## config.mk

```make
export PLATFORM = ihp-sg13g2
export DESIGN_NAME = box_move_scheduler
export DESIGN_NICKNAME = d
export VERILOG_FILES = /design/src/rtl/box_move_scheduler.sv
export SDC_FILE = /design/constraint.sdc
export NUM_CORES = 1
export LEC_CHECK = 0
export ABC_AREA = 1
export BUFFER_PORTS_ARGS = -buffer_cell sg13g2_buf_2
export CAP_MARGIN = 10
export CORE_MARGIN = 20
export CORE_UTILIZATION = 55
export DETAILED_ROUTE_END_ITERATION = 7
export GPL_TIMING_DRIVEN = 0
export PLACE_DENSITY_LB_ADDON = 0.15
export SYNTH_ARGS = -nofsm -noshare
export SYNTH_HDL_FRONTEND = slang
export SYNTH_SLANG_ARGS = --single-unit
export TNS_END_PERCENT = 50
```

## constraint.sdc

```tcl
create_clock -name clk -period 2.2 [get_ports clk]
set_clock_uncertainty 0.05 [all_clocks]
set_input_delay 0.22 -clock clk [delete_from_list [all_inputs] [get_ports clk]]
set_output_delay 0.22 -clock clk [all_outputs]
set_load 0.005 [all_outputs]
```

## src/rtl/box_move_scheduler.sv

```systemverilog
// Turns four raw direction buttons into frame-synchronous, single-cycle move codes
// with debounce, opposite-direction cancel, round-robin arbitration and auto-repeat.
module box_move_scheduler #(
    parameter int unsigned DEB_CYCLES   = 1000000,
    parameter int unsigned REPEAT_DELAY = 30,
    parameter int unsigned REPEAT_RATE  = 4,
    parameter bit          VSYNC_POL    = 1'b1
) (
    input  logic       clk,
    input  logic       rst,
    input  logic [3:0] btn,
    input  logic       vsync,
    output logic [2:0] swout,
    output logic       active
);

    localparam int unsigned DW   = $clog2(DEB_CYCLES + 1);
    localparam int unsigned RMAX = (REPEAT_DELAY > REPEAT_RATE) ? REPEAT_DELAY : REPEAT_RATE;
    localparam int unsigned CW   = $clog2(RMAX + 1);

    localparam logic [DW-1:0] DEB_LAST = DW'(DEB_CYCLES - 1);
    localparam logic [CW-1:0] DELAY_LD = CW'(REPEAT_DELAY);
    localparam logic [CW-1:0] RATE_LD  = CW'(REPEAT_RATE);
    localparam logic [CW-1:0] CNT_ONE  = CW'(1);

    typedef enum logic [1:0] {
        S_IDLE   = 2'd0,
        S_DELAY  = 2'd1,
        S_REPEAT = 2'd2
    } state_t;

    logic [3:0]    sync1_q;
    logic [3:0]    sync2_q;
    logic [3:0]    deb_q;
    logic [DW-1:0] deb_cnt_q [4];

    logic          vs_q;
    logic          vs_d;
    logic          tick;

    logic [3:0]    elig;
    logic          any_elig;
    logic [1:0]    grant;
    logic [1:0]    scan;
    logic          found;

    state_t        state_q;
    logic [CW-1:0] cnt_q;
    logic [1:0]    last_q;
    logic [2:0]    swout_q;
    logic          active_q;

    // Two-flop synchroniser per button bit.
    // NOTE: sequential state uses non-blocking assignments so every flop samples pre-edge values.
    always_ff @(posedge clk or posedge rst) begin
        if (rst) begin
            sync1_q <= 4'b0000;
            sync2_q <= 4'b0000;
        end else begin
            sync1_q <= btn;
            sync2_q <= sync1_q;
        end
    end

    // A level is accepted only after DEB_CYCLES consecutive cycles differing from the stable value.
    // NOTE: the counter array is reset explicitly; it is control state, not a RAM.
    always_ff @(posedge clk or posedge rst) begin
        if (rst) begin
            deb_q <= 4'b0000;
            for (int i = 0; i < 4; i++) begin
                deb_cnt_q[i] <= '0;
            end
        end else begin
            for (int i = 0; i < 4; i++) begin
                if (sync2_q[i] == deb_q[i]) begin
                    deb_cnt_q[i] <= '0;
                end else if (deb_cnt_q[i] == DEB_LAST) begin
                    deb_q[i]     <= sync2_q[i];
                    deb_cnt_q[i] <= '0;
                end else begin
                    deb_cnt_q[i] <= deb_cnt_q[i] + DW'(1);
                end
            end
        end
    end

    // Frame tick: first cycle of the active vsync level.
    assign vs_d = (vsync == VSYNC_POL);
    assign tick = vs_d & ~vs_q;

    always_ff @(posedge clk or posedge rst) begin
        if (rst) begin
            vs_q <= 1'b0;
        end else begin
            vs_q <= vs_d;
        end
    end

    // Opposite directions held together cancel each other.
    // NOTE: every combinational output gets a default first so no latch is inferred.
    always_comb begin
        elig = deb_q;
        if (deb_q[0] && deb_q[2]) begin
            elig[0] = 1'b0;
            elig[2] = 1'b0;
        end
        if (deb_q[1] && deb_q[3]) begin
            elig[1] = 1'b0;
            elig[3] = 1'b0;
        end
    end

    assign any_elig = |elig;

    // Round-robin: first eligible direction after the last issued one, wrapping.
    always_comb begin
        grant = last_q;
        found = 1'b0;
        scan  = 2'd0;
        for (int k = 1; k <= 4; k++) begin
            scan = last_q + 2'(k);
            if (!found && elig[scan]) begin
                grant = scan;
                found = 1'b1;
            end
        end
    end

    // Move pacing FSM; a release always beats a same-cycle tick.
    always_ff @(posedge clk or posedge rst) begin
        if (rst) begin
            state_q  <= S_IDLE;
            cnt_q    <= '0;
            last_q   <= 2'd3;
            swout_q  <= 3'd0;
            active_q <= 1'b0;
        end else begin
            swout_q <= 3'd0;
            case (state_q)
                S_IDLE: begin
                    if (tick && any_elig) begin
                        swout_q  <= {1'b0, grant} + 3'd1;
                        last_q   <= grant;
                        cnt_q    <= DELAY_LD;
                        state_q  <= S_DELAY;
                        active_q <= 1'b1;
                    end
                end
                S_DELAY, S_REPEAT: begin
                    if (!any_elig) begin
                        state_q  <= S_IDLE;
                        cnt_q    <= '0;
                        active_q <= 1'b0;
                    end else if (tick) begin
                        if (cnt_q == CNT_ONE) begin
                            swout_q <= {1'b0, grant} + 3'd1;
                            last_q  <= grant;
                            cnt_q   <= RATE_LD;
                            state_q <= S_REPEAT;
                        end else begin
                            cnt_q <= cnt_q - CNT_ONE;
                        end
                    end
                end
                default: begin
                    state_q  <= S_IDLE;
                    cnt_q    <= '0;
                    active_q <= 1'b0;
                end
            endcase
        end
    end

    assign swout  = swout_q;
    assign active = active_q;

endmodule

```

[Yosys cells after proc, flatten, opt, wreduce, memory -nomap -nowiden]
Cells that the tools add are included.
Storage, ports and cells
  register bits: 106
  input bits: 7
  output and inout bits: 4
  word-level logic and storage cells: 124
Cells by class
  $add $sub $neg: 9
  order comparisons: 4
  equal/unequal tests: 18
  muxes and demuxes: 50
  bitwise logic cells: 6
  reduce and logical (&&, ||, !) cells: 21
Operator list (number)
  two-way mux 20 bit: 8
  adder 20 x 1 -> 20 bit, second input constant: 4
  == test 20 bit, second input constant: 4
  two-way mux 2 bit: 12
  two-way mux 5 bit: 4
  two-way mux 1 bit: 13
  < comparator 2 x 3 -> 1 bit, second input constant: 4
  two-way mux 3 bit: 4
  AND reduction 2 bit: 6
  != test 2 bit, second input constant: 5
  case mux 5 bit (2 select lines): 1
  binary-select mux 1 bit (select 2 bit): 4
  case mux 2 bit (2 select lines): 2
  logical AND 1 bit: 6
  != test 3 bit, second input constant: 2
  case mux 3 bit (2 select lines): 1
  == test 5 x 1 -> 1 bit, second input constant: 1
  inverter 1 bit: 5
  AND reduction 5 bit: 1
  subtractor 5 x 1 -> 5 bit, second input constant: 1
  adder 2 bit, second input constant: 2
  == test 1 bit: 4
  OR reduction 4 bit: 1
  adder 2 x 1 -> 3 bit, second input constant: 1
  other kinds (10): 12

[Longest topological paths before layout]
Gate-level depths: netlist of the first run.
  depth in word-level cells: 19
  depth in mapped cells: 16
  depth with buffers taken out: 16

[Worst setup path before layout of the first run]
No wires, ideal clock.
  path type: flip-flop to flip-flop
  from: reg deb_cnt_q[40] (netlist name)
  to: reg deb_cnt_q[57] (netlist name)
  library setup time: 0.120 ns
  arrival: 1.395 ns
  setup slack: 0.636 ns
  cell stages (with the launch flop): 16
  path through: dfrbpq_1 > nand3_1 > nor2b_2 > nand2_2 > nor2b_2 > nand3_1 > nor2_2 > nand2_2 > nor2_2 > nand2_2 > nor3_2 > nand2_2 > nor2_2 > and2_1 > nor2_1 > nor2_1
On the way
  longest elaborated chain between the ends: 3
  elaborated cells on any way between the ends: 4
Ends and longest elaborated chain
  start, declared: line 35  | logic [DW-1:0] deb_cnt_q [4];
  start signal, assigned by index: line 81  | deb_cnt_q[i] <= deb_cnt_q[i] + DW'(1);
  adder 20 x 1 -> 20 bit or == test 20 bit (tied branches): line 81, 77
  two-way mux 20 bit (*): line 77  | end else if (deb_cnt_q[i] == DEB_LAST) begin
  two-way mux 20 bit (*): line 75  | if (sync2_q[i] == deb_q[i]) begin
Mark *: on every way between the ends. The rest lies on a longest branch, timed or not.
A chain may end at the register's enable or synchronous reset.

[Worst setup path in the final report of the first run]
  from: reg deb_cnt_q[0] (netlist name)
  to: reg deb_cnt_q[19] (netlist name)
The elaborated chain is that of the path after synthesis.

==> impl_metrics.prom, run 1 <==
# TYPE chip_impl_metric gauge
chip_impl_metric{name="worst-r2r-cell-count",unit=""} 11
chip_impl_info{name="worst-setup-path-type",value="reg -> reg"} 1
chip_impl_metric{name="pwr-share-comb",unit=""} 0.020
chip_impl_info{name="worst_hold_startpoint",value="sync1_q[0]"} 1
chip_impl_info{name="synth.cells.most_frequent",value="sg13g2_dfrbpq_1, sg13g2_nor2_1, sg13g2_inv_1, sg13g2_nor3_1, sg13g2_nand2_1"} 1
chip_impl_metric{name="finished_cell_area",unit="sq mm"} 0.00965
chip_impl_metric{name="cts_buffers",unit=""} 17
chip_impl_metric{name="power.net_switching",unit="uW"} 508
chip_impl_metric{name="grt_max_degree",unit=""} 17
chip_impl_metric{name="dieWidth",unit="um"} 167
chip_impl_metric{name="die-area",unit="sq mm"} 0.0279
chip_impl_metric{name="clock_insertion_delay_at_the_later_pin_of_the_skew_report",unit="ns"} 0.34
chip_impl_metric{name="cts_max_path_buffers",unit=""} 2
chip_impl_metric{name="grt_antenna_before_repair",unit=""} 0
chip_impl_metric{name="fmax",unit="MHz"} 545
chip_impl_metric{name="pwr-share-seq",unit=""} 0.708
chip_impl_info{name="hp-class",value="reg -> reg"} 1
chip_impl_metric{name="pwr-share-clk",unit=""} 0.272
chip_impl_metric{name="dpl.hpwl",unit="um"} 9010
chip_impl_metric{name="crit_fanout",unit=""} 5
chip_impl_metric{name="die_y",unit="um"} 167
chip_impl_metric{name="fanout_violations",unit=""} 1
chip_impl_metric{name="std_cell_rows",unit=""} 32
chip_impl_metric{name="drt_first_iter_violations",unit=""} 162
chip_impl_metric{name="wl_per_cell",unit="um"} 19.5
chip_impl_metric{name="power-per-cell-area",unit="mW/mm^2"} 384
chip_impl_metric{name="drive_gt1_frac",unit=""} 0.0906
chip_impl_metric{name="final_replace_weighted_congestion",unit=""} 0.469
chip_impl_metric{name="num_antenna_cells",unit=""} 0
chip_impl_info{name="cts.root.buffer_cell",value="sg13g2_buf_4"} 1
chip_impl_metric{name="holdBufCountCts",unit=""} 5
chip_impl_metric{name="postSynthRegisterBits",unit=""} 106
chip_impl_metric{name="core",unit="sq mm"} 0.0153
chip_impl_metric{name="ys.warnings.count",unit=""} 1
chip_impl_metric{name="number_of_cells_upsized_or_downsized_after_cts",unit=""} 0
chip_impl_info{name="worst_setup_path_start_kind",value="flip-flop"} 1
chip_impl_info{name="worst_setup_path_end_kind",value="flip-flop"} 1
chip_impl_metric{name="finalSetupViolCount",unit=""} 0
chip_impl_metric{name="final_hold_viol_count",unit=""} 0
chip_impl_metric{name="clock_sinks",unit=""} 106
chip_impl_info{name="failed_checks",value="fanout limit"} 1
chip_impl_metric{name="internal_power_component",unit="uW"} 3200
chip_impl_metric{name="final_max_slew_viol_count",unit=""} 0
chip_impl_metric{name="final.min_clock_period",unit="ns"} 1.84
chip_impl_metric{name="maxCapViolations",unit=""} 0
chip_impl_metric{name="nNetsFinal",unit=""} 621
chip_impl_info{name="synth.area.top_cells",value="sg13g2_dfrbpq_1, sg13g2_nor2_1, sg13g2_nor3_1"} 1
chip_impl_metric{name="fin_tns_setup",unit="ns"} 0
chip_impl_metric{name="drt_pass1_iterations",unit=""} 4
chip_impl_metric{name="cts_setup_buffers",unit=""} 0
chip_impl_metric{name="netSwitchingFraction",unit=""} 0.137
chip_impl_metric{name="final_antenna_net_count",unit=""} 0
chip_impl_info{name="outcome",value="complete, but fails checks"} 1
chip_impl_metric{name="clk_pin_slew_worst_paths",unit="ns"} 0.03
chip_impl_metric{name="postRouteWirelength",unit="um"} 12000
chip_impl_metric{name="tightest_slew",unit="ns"} 0.263
chip_impl_metric{name="buffer_ports.inserted",unit=""} 10
chip_impl_metric{name="final-instance-count-excl-fill",unit=""} 618
chip_impl_metric{name="worst_hold_slack",unit="ns"} 0.144
chip_impl_metric{name="cells_on_worst_hold_path",unit=""} 0
chip_impl_metric{name="cts-htree-levels",unit=""} 4
chip_impl_metric{name="numPlacedInstances",unit=""} 590
chip_impl_metric{name="synthToLayoutAreaGrowth",unit="%"} 8.62
chip_impl_metric{name="post_dp_cell_area",unit="sq mm"} 0.00914
chip_impl_info{name="holdPathEnd",value="sync2_q[0]"} 1
chip_impl_metric{name="synth_cells",unit=""} 557
chip_impl_metric{name="period_utilisation_layout",unit=""} 0.835
chip_impl_metric{name="slew-limit-headroom",unit=""} 0.895
chip_impl_metric{name="tap_cells",unit=""} 0
chip_impl_info{name="r2r_end",value="deb_cnt_q[19]"} 1
chip_impl_metric{name="synth_nets",unit=""} 564
chip_impl_metric{name="mappedNetlistArea",unit="sq mm"} 0.00888
chip_impl_metric{name="synth.distinct_cells",unit=""} 25
chip_impl_metric{name="sum_of_routed_wire_segments_on_metal2",unit="um"} 6840
chip_impl_metric{name="mean_area_per_synthesized_cell",unit="sq um"} 15.9
chip_impl_metric{name="required",unit="ns"} 2.37
chip_impl_metric{name="initial_core_util",unit=""} 0.580
chip_impl_metric{name="wire_length_of_the_first_global_routing_pass",unit="um"} 21100
chip_impl_metric{name="via_count",unit=""} 3713
chip_impl_metric{name="grt_remaining_overflow",unit=""} 0
chip_impl_metric{name="synth_top_area_frac",unit=""} 0.585
chip_impl_metric{name="synth_seq_area_share",unit=""} 0.585
chip_impl_metric{name="vdd.ir_drop.worst",unit="mV"} 5.17
chip_impl_metric{name="metal4_wirelength",unit="um"} 228
chip_impl_metric{name="grt_util_all_layers",unit=""} 0.0618
chip_impl_info{name="postSynth.topFlopCell",value="sg13g2_dfrbpq_1"} 1
chip_impl_metric{name="num_io_pins",unit=""} 11
chip_impl_metric{name="viasPerCell",unit=""} 6.01
chip_impl_info{name="setup_repair_after_global_routing_missed_its_margin",value="no"} 1
chip_impl_metric{name="arrival_time_reported_for_the_critical_path_endpoint",unit="ns"} 2.01
chip_impl_metric{name="remaining_drc_errors",unit=""} 0
chip_impl_info{name="r2r_start",value="deb_cnt_q[0]"} 1
chip_impl_info{name="critical_path.startpoint",value="deb_cnt_q[0]"} 1
chip_impl_info{name="cts_tree",value="built"} 1
chip_impl_metric{name="number_of_global_route_vias_before_repair",unit=""} 3756
chip_impl_metric{name="regToRegSetupSlack",unit="ns"} 0.36
chip_impl_info{name="yosysTopAreaCell",value="sg13g2_dfrbpq_1"} 1
chip_impl_metric{name="metal3_routed_wirelength",unit="um"} 4960
chip_impl_metric{name="p_leak",unit="uW"} 0.403
==> power by group through the flow <==
stage               Combinational, uW  Clock (uW)  Sequential, uW
floorplan                        41.1           0            2650
finish                           73.0        1010            2620
CTS                              75.1        1030            2620
global placement                 57.2           0            2660
detailed placement               69.0           0            2650
global route                     82.0        1090            2620
==> cells in the final DEF (no fill, tap or decap), drive strengths merged, types with 10 or more instances in the layout <==
cell	instances
a21oi	10
buf	55
dfrbpq	106
inv	95
nand2	69
nand3	21
nor2	111
nor3	84
o21ai	11
==> registers in the layout, summed over array words and instances (netlist names) <==
| register | flops |
|---|---|
| last_q | 2 |
| active | 1 |
| state_q | 2 |
| sync1_q | 4 |
| deb_q | 4 |
| sync2_q | 4 |
| swout | 3 |
| cnt_q | 5 |
| deb_cnt_q | 80 |
| vs_q | 1 |
==> kinds of logic after synthesis <==
group | Yosys count | synth area share
compound gates | 25 | 0.0267
flops | 106 | 0.585
mux | 3 | 0.00613
simple gates | 321 | 0.311
xor+xnor | 8 | 0.0131
buf+inv | 94 | 0.0586
==> stage by stage <==
step | utilization | setup WS, ns | total power [uW]
after floorplan | - | 0.636 | 2690
after global placement | 0.586 | 0.365 | 2710
after detailed placement | 0.596 | 0.379 | 2720
after CTS | 0.629 | 0.358 | 3720
after global routing | 0.629 | 0.0947 | 3800
final | 0.629 | 0.364 | 3700
==> layout make-up <==
type	count	area, sq um
flip-flops and latches	106	5190
inverters	89	486
fillers	753	5680
plain buffers	5	36.3
clock buffers	17	392
multi-input cells	357	3170
repair buffers	38	339
clock inverters	6	32.7
==> worst max path at each step <==
stage	cells after the start	end
CTS	10	deb_cnt_q[18]
detailed placement	11	deb_cnt_q[19]
global route	10	deb_cnt_q[18]
global placement	2	deb_cnt_q[79]
floorplan	15	deb_cnt_q[57]
finish	11	deb_cnt_q[19]
==> routing by layer <==
layer	part of all wire	track usage	up-vias
Metal3	0.41	0.0925	45
Metal2	0.57	0.163	1682
Metal5	0.00083	0	-
Metal1	-	-	1984
Metal4	0.019	0.000481	2
==> critical path, cell delays in order (launching register included) <==
cell             delay [ns]
sg13g2_dfrbpq_1        0.21
sg13g2_nand3_1         0.15
sg13g2_nor3_2          0.15
sg13g2_nand4_1         0.22
sg13g2_nor3_2          0.17
sg13g2_nand4_1         0.22
sg13g2_nor3_2          0.19
sg13g2_nand2_2         0.09
sg13g2_nor2b_2         0.10
sg13g2_nand3_1         0.09
sg13g2_nand2_1         0.04
sg13g2_nor2_1          0.03
(Power assumes the default switching activity.)
==> inputs of run 2 (changes only) <==
- ABC_AREA: 1 -> 0
- clock period: 2.2 -> 1.6 ns (I/O delays scaled with it)
==> run 2 against run 1 <==
- combinational power up 59%
- global-route usage down 0.11 points
- register-to-register slack worse by 0.13 ns
- routed wire length up 0.57%
- die area up 3.7%
- largest power group unchanged
- the flow still finishes with violations (fanout limit)
- sequential power up 38%
- cell count down 7.3%
- power up 38%
- critical path depth down 4
==> impl_metrics.prom, run 2 <==
# TYPE chip_impl_metric gauge
chip_impl_info{name="outcome",value="complete, but fails checks"} 1
chip_impl_info{name="failed_checks",value="fanout limit"} 1
chip_impl_metric{name="cts_max_path_buffers",unit=""} 2
chip_impl_metric{name="final_antenna_net_count",unit=""} 0
chip_impl_info{name="synth.area.top_cells",value="sg13g2_dfrbpq_1, sg13g2_xnor2_1, sg13g2_nor2_1"} 1
chip_impl_metric{name="via_count",unit=""} 3404
chip_impl_metric{name="clk_pin_slew_worst_paths",unit="ns"} 0.04
chip_impl_metric{name="ys.warnings.count",unit=""} 1
chip_impl_metric{name="nNetsFinal",unit=""} 576
chip_impl_info{name="postSynth.topFlopCell",value="sg13g2_dfrbpq_1"} 1
chip_impl_metric{name="cts-htree-levels",unit=""} 4
chip_impl_metric{name="initial_core_util",unit=""} 0.577
chip_impl_metric{name="fanout_violations",unit=""} 1
chip_impl_info{name="yosysTopAreaCell",value="sg13g2_dfrbpq_1"} 1
chip_impl_metric{name="mappedNetlistArea",unit="sq mm"} 0.00932
chip_impl_metric{name="final.min_clock_period",unit="ns"} 1.36
chip_impl_metric{name="wl_per_cell",unit="um"} 21.1
chip_impl_metric{name="drt_first_iter_violations",unit=""} 116
chip_impl_metric{name="fin_tns_setup",unit="ns"} 0
chip_impl_metric{name="yosys-mux-area-fraction",unit=""} 0.0117
chip_impl_metric{name="synth_top_area_frac",unit=""} 0.557
chip_impl_metric{name="slew-limit-headroom",unit=""} 0.890
chip_impl_metric{name="metal3_routed_wirelength",unit="um"} 5160
chip_impl_metric{name="post-layout-total-power",unit="uW"} 5120
chip_impl_metric{name="grt_max_degree",unit=""} 17
chip_impl_info{name="topRoutingLayerUsed",value="Metal4"} 1
chip_impl_metric{name="synth_simple_gate_area_share",unit=""} 0.231
chip_impl_info{name="cts_tree",value="built"} 1
chip_impl_metric{name="crit_fanout",unit=""} 7
chip_impl_info{name="synth.cells.most_frequent",value="sg13g2_dfrbpq_1, sg13g2_nor2_1, sg13g2_xnor2_1, sg13g2_xor2_1, sg13g2_inv_1"} 1
chip_impl_metric{name="remaining_drc_errors",unit=""} 0
chip_impl_metric{name="cts_buffers",unit=""} 17
chip_impl_metric{name="drive_gt1_frac",unit=""} 0.0960
chip_impl_metric{name="num_antenna_cells",unit=""} 0
chip_impl_metric{name="core",unit="sq mm"} 0.0162
chip_impl_metric{name="final_hold_viol_count",unit=""} 0
chip_impl_metric{name="grt_util_all_layers",unit=""} 0.0608
chip_impl_metric{name="tightest_slew",unit="ns"} 0.275
chip_impl_metric{name="synth_xor_area_frac",unit=""} 0.132
chip_impl_metric{name="mean_area_per_synthesized_cell",unit="sq um"} 18.2
chip_impl_metric{name="complex_gate_fraction_of_the_synthesized_area",unit=""} 0.0232
chip_impl_info{name="cts.root.buffer_cell",value="sg13g2_buf_4"} 1
chip_impl_metric{name="grt_antenna_before_repair",unit=""} 0
chip_impl_info{name="worst_setup_path_end_kind",value="flip-flop"} 1
chip_impl_metric{name="finalSetupViolCount",unit=""} 0
chip_impl_metric{name="arrival_time_reported_for_the_critical_path_endpoint",unit="ns"} 1.53
chip_impl_metric{name="period_utilisation_layout",unit=""} 0.851
chip_impl_info{name="setup_repair_after_global_routing_missed_its_margin",value="no"} 1
chip_impl_metric{name="fmax",unit="MHz"} 734
chip_impl_metric{name="power-per-cell-area",unit="mW/mm^2"} 507
chip_impl_metric{name="largest_register_ff_count",unit=""} 80
chip_impl_metric{name="synth_seq_area_share",unit=""} 0.557
chip_impl_metric{name="synthToLayoutAreaGrowth",unit="%"} 8.29
chip_impl_metric{name="metal4_wirelength",unit="um"} 150
chip_impl_info{name="mostFrequentLayoutCell",value="sg13g2_dfrbpq_1"} 1
chip_impl_metric{name="cts_setup_buffers",unit=""} 0
chip_impl_metric{name="post-route-util",unit=""} 0.624
chip_impl_metric{name="maxCapViolations",unit=""} 0
chip_impl_info{name="worst-setup-path-type",value="reg -> reg"} 1
chip_impl_metric{name="final_max_slew_viol_count",unit=""} 0
chip_impl_metric{name="dpl.hpwl",unit="um"} 8710
chip_impl_metric{name="viasPerCell",unit=""} 5.94
chip_impl_metric{name="drt_pass1_iterations",unit=""} 4
chip_impl_metric{name="postRouteWirelength",unit="um"} 12100
chip_impl_info{name="worst_setup_path_start_kind",value="flip-flop"} 1
chip_impl_metric{name="die_y",unit="um"} 170
chip_impl_info{name="yosys.cell_count.top_type",value="sg13g2_dfrbpq_1"} 1
chip_impl_metric{name="clock_sinks",unit=""} 106
chip_impl_metric{name="std_cell_rows",unit=""} 33
chip_impl_metric{name="number_of_global_route_vias_before_repair",unit=""} 3559
chip_impl_info{name="reg_with_most_ffs",value="deb_cnt_q"} 1
chip_impl_metric{name="die-area",unit="sq mm"} 0.0290
chip_impl_metric{name="buffer_ports.inserted",unit=""} 10
chip_impl_metric{name="wire_length_of_the_first_global_routing_pass",unit="um"} 20700
chip_impl_metric{name="synth_cells",unit=""} 511
chip_impl_metric{name="number_of_cells_upsized_or_downsized_after_cts",unit=""} 0
chip_impl_info{name="final_cell_mix",value="sg13g2_dfrbpq_1, sg13g2_nor2_1, sg13g2_xnor2_1, sg13g2_buf_1, sg13g2_xor2_1"} 1
chip_impl_metric{name="tap_cells",unit=""} 0
chip_impl_metric{name="synth_nets",unit=""} 518
chip_impl_info{name="top_regs",value="deb_cnt_q (80), cnt_q (5)"} 1
chip_impl_metric{name="required",unit="ns"} 1.77
chip_impl_metric{name="grt_remaining_overflow",unit=""} 0
chip_impl_info{name="dominant_combinational_cell_family_by_area_after_synthesis",value="simple AND/OR/NAND/NOR gates"} 1
chip_impl_metric{name="postSynthRegisterBits",unit=""} 106
chip_impl_metric{name="sum_of_routed_wire_segments_on_metal2",unit="um"} 6790
chip_impl_metric{name="clock_insertion_delay_at_the_later_pin_of_the_skew_report",unit="ns"} 0.34
chip_impl_metric{name="synth.distinct_cells",unit=""} 32
chip_impl_metric{name="vdd.ir_drop.worst",unit="mV"} 5.58
chip_impl_metric{name="num_io_pins",unit=""} 11
chip_impl_metric{name="p_leak",unit="uW"} 0.429
chip_impl_info{name="hp-class",value="reg -> reg"} 1
chip_impl_metric{name="final_replace_weighted_congestion",unit=""} 0.470
chip_impl_metric{name="dieWidth",unit="um"} 170
==> run 2: cell types whose count changed after synthesis, moves of 18 or more <==
cell            delta
sg13g2_inv_1      -62
sg13g2_nor3_1     -62
sg13g2_xnor2_1    +46
sg13g2_nand2_1    -37
sg13g2_xor2_1     +31
sg13g2_nor2_1     -18
==> run 2: logic make-up after synthesis <==
group | count (synthesis)
buffers and inverters | 56
DFF | 106
muxes | 6
xor gates and xnor gates | 85
and+or+nand+nor | 235
AOI/OAI and AO/OA | 23
==> run 2: power breakdown <==
group	internal, uW	switching (uW)	total, uW
sequential	3600	18.4	3620
combinational	45.3	71.0	116
clock	766	616	1380
total	4420	705	5120
==> run 2: routing by layer <==
metal   vias to the layer above  track usage
Metal4                        0            0
Metal2                     1495        0.157
Metal5                        -            0
Metal3                       31       0.0938
Metal1                     1878            -
==> run 2: layout make-up <==
class	instances	area, sq um
fill	807	6070
sequential	106	5190
multi-input combinational	349	3710
clock buffer	17	392
timing repair buffer	39	347
buffer	29	270
inverter	27	149
clock inverter	6	32.7
==> run 2: repair_timing <==
| item | CTS | global route |
|---|---|---|
| endpoints found under the hold margin | 5 | 0 |
| hold buffers | 5 | 0 |
| endpoints found under the setup margin | 0 | 0 |
==> run 2: path summary, 6_finish.rpt <==
check / start / end / slack [ns] / cells after the start
max: deb_cnt_q[0] / deb_cnt_q[19] / 0.24 / 7
min in group asynchronous: rst / deb_cnt_q[70] / 0.29 / 4
min reg2reg: sync1_q[1] / sync2_q[1] / 0.14 / 0
max in group asynchronous: rst / deb_cnt_q[40] / 0.91 / 5
min: sync1_q[1] / sync2_q[1] / 0.14 / 0
max reg2reg: deb_cnt_q[0] / deb_cnt_q[19] / 0.24 / 7
==> run 2: critical path, stage by stage (launching register included) <==
cell and delay [ns]:
sg13g2_dfrbpq_1 0.23, sg13g2_and4_1 0.16, sg13g2_buf_1 0.13, sg13g2_and3_2 0.18, sg13g2_and4_1 0.17, sg13g2_or2_1 0.08, sg13g2_buf_1 0.16, sg13g2_nor2_1 0.08
==> run 2: metrics by stage <==
stage | hold slack (ns) | setup slack [ns] | instances | instance area (sq um)
4_1_cts | 0.145 | 0.223 | 573 | 10100
3_5_place_dp | 0.134 | 0.221 | 545 | 9590
6_report | 0.144 | 0.238 | 573 | 10100
3_3_place_gp | 0.135 | -0.171 | 521 | 9410
2_1_floorplan | 0.134 | 0.254 | 511 | 9320
5_1_grt | 0.148 | 0.0974 | 573 | 10100
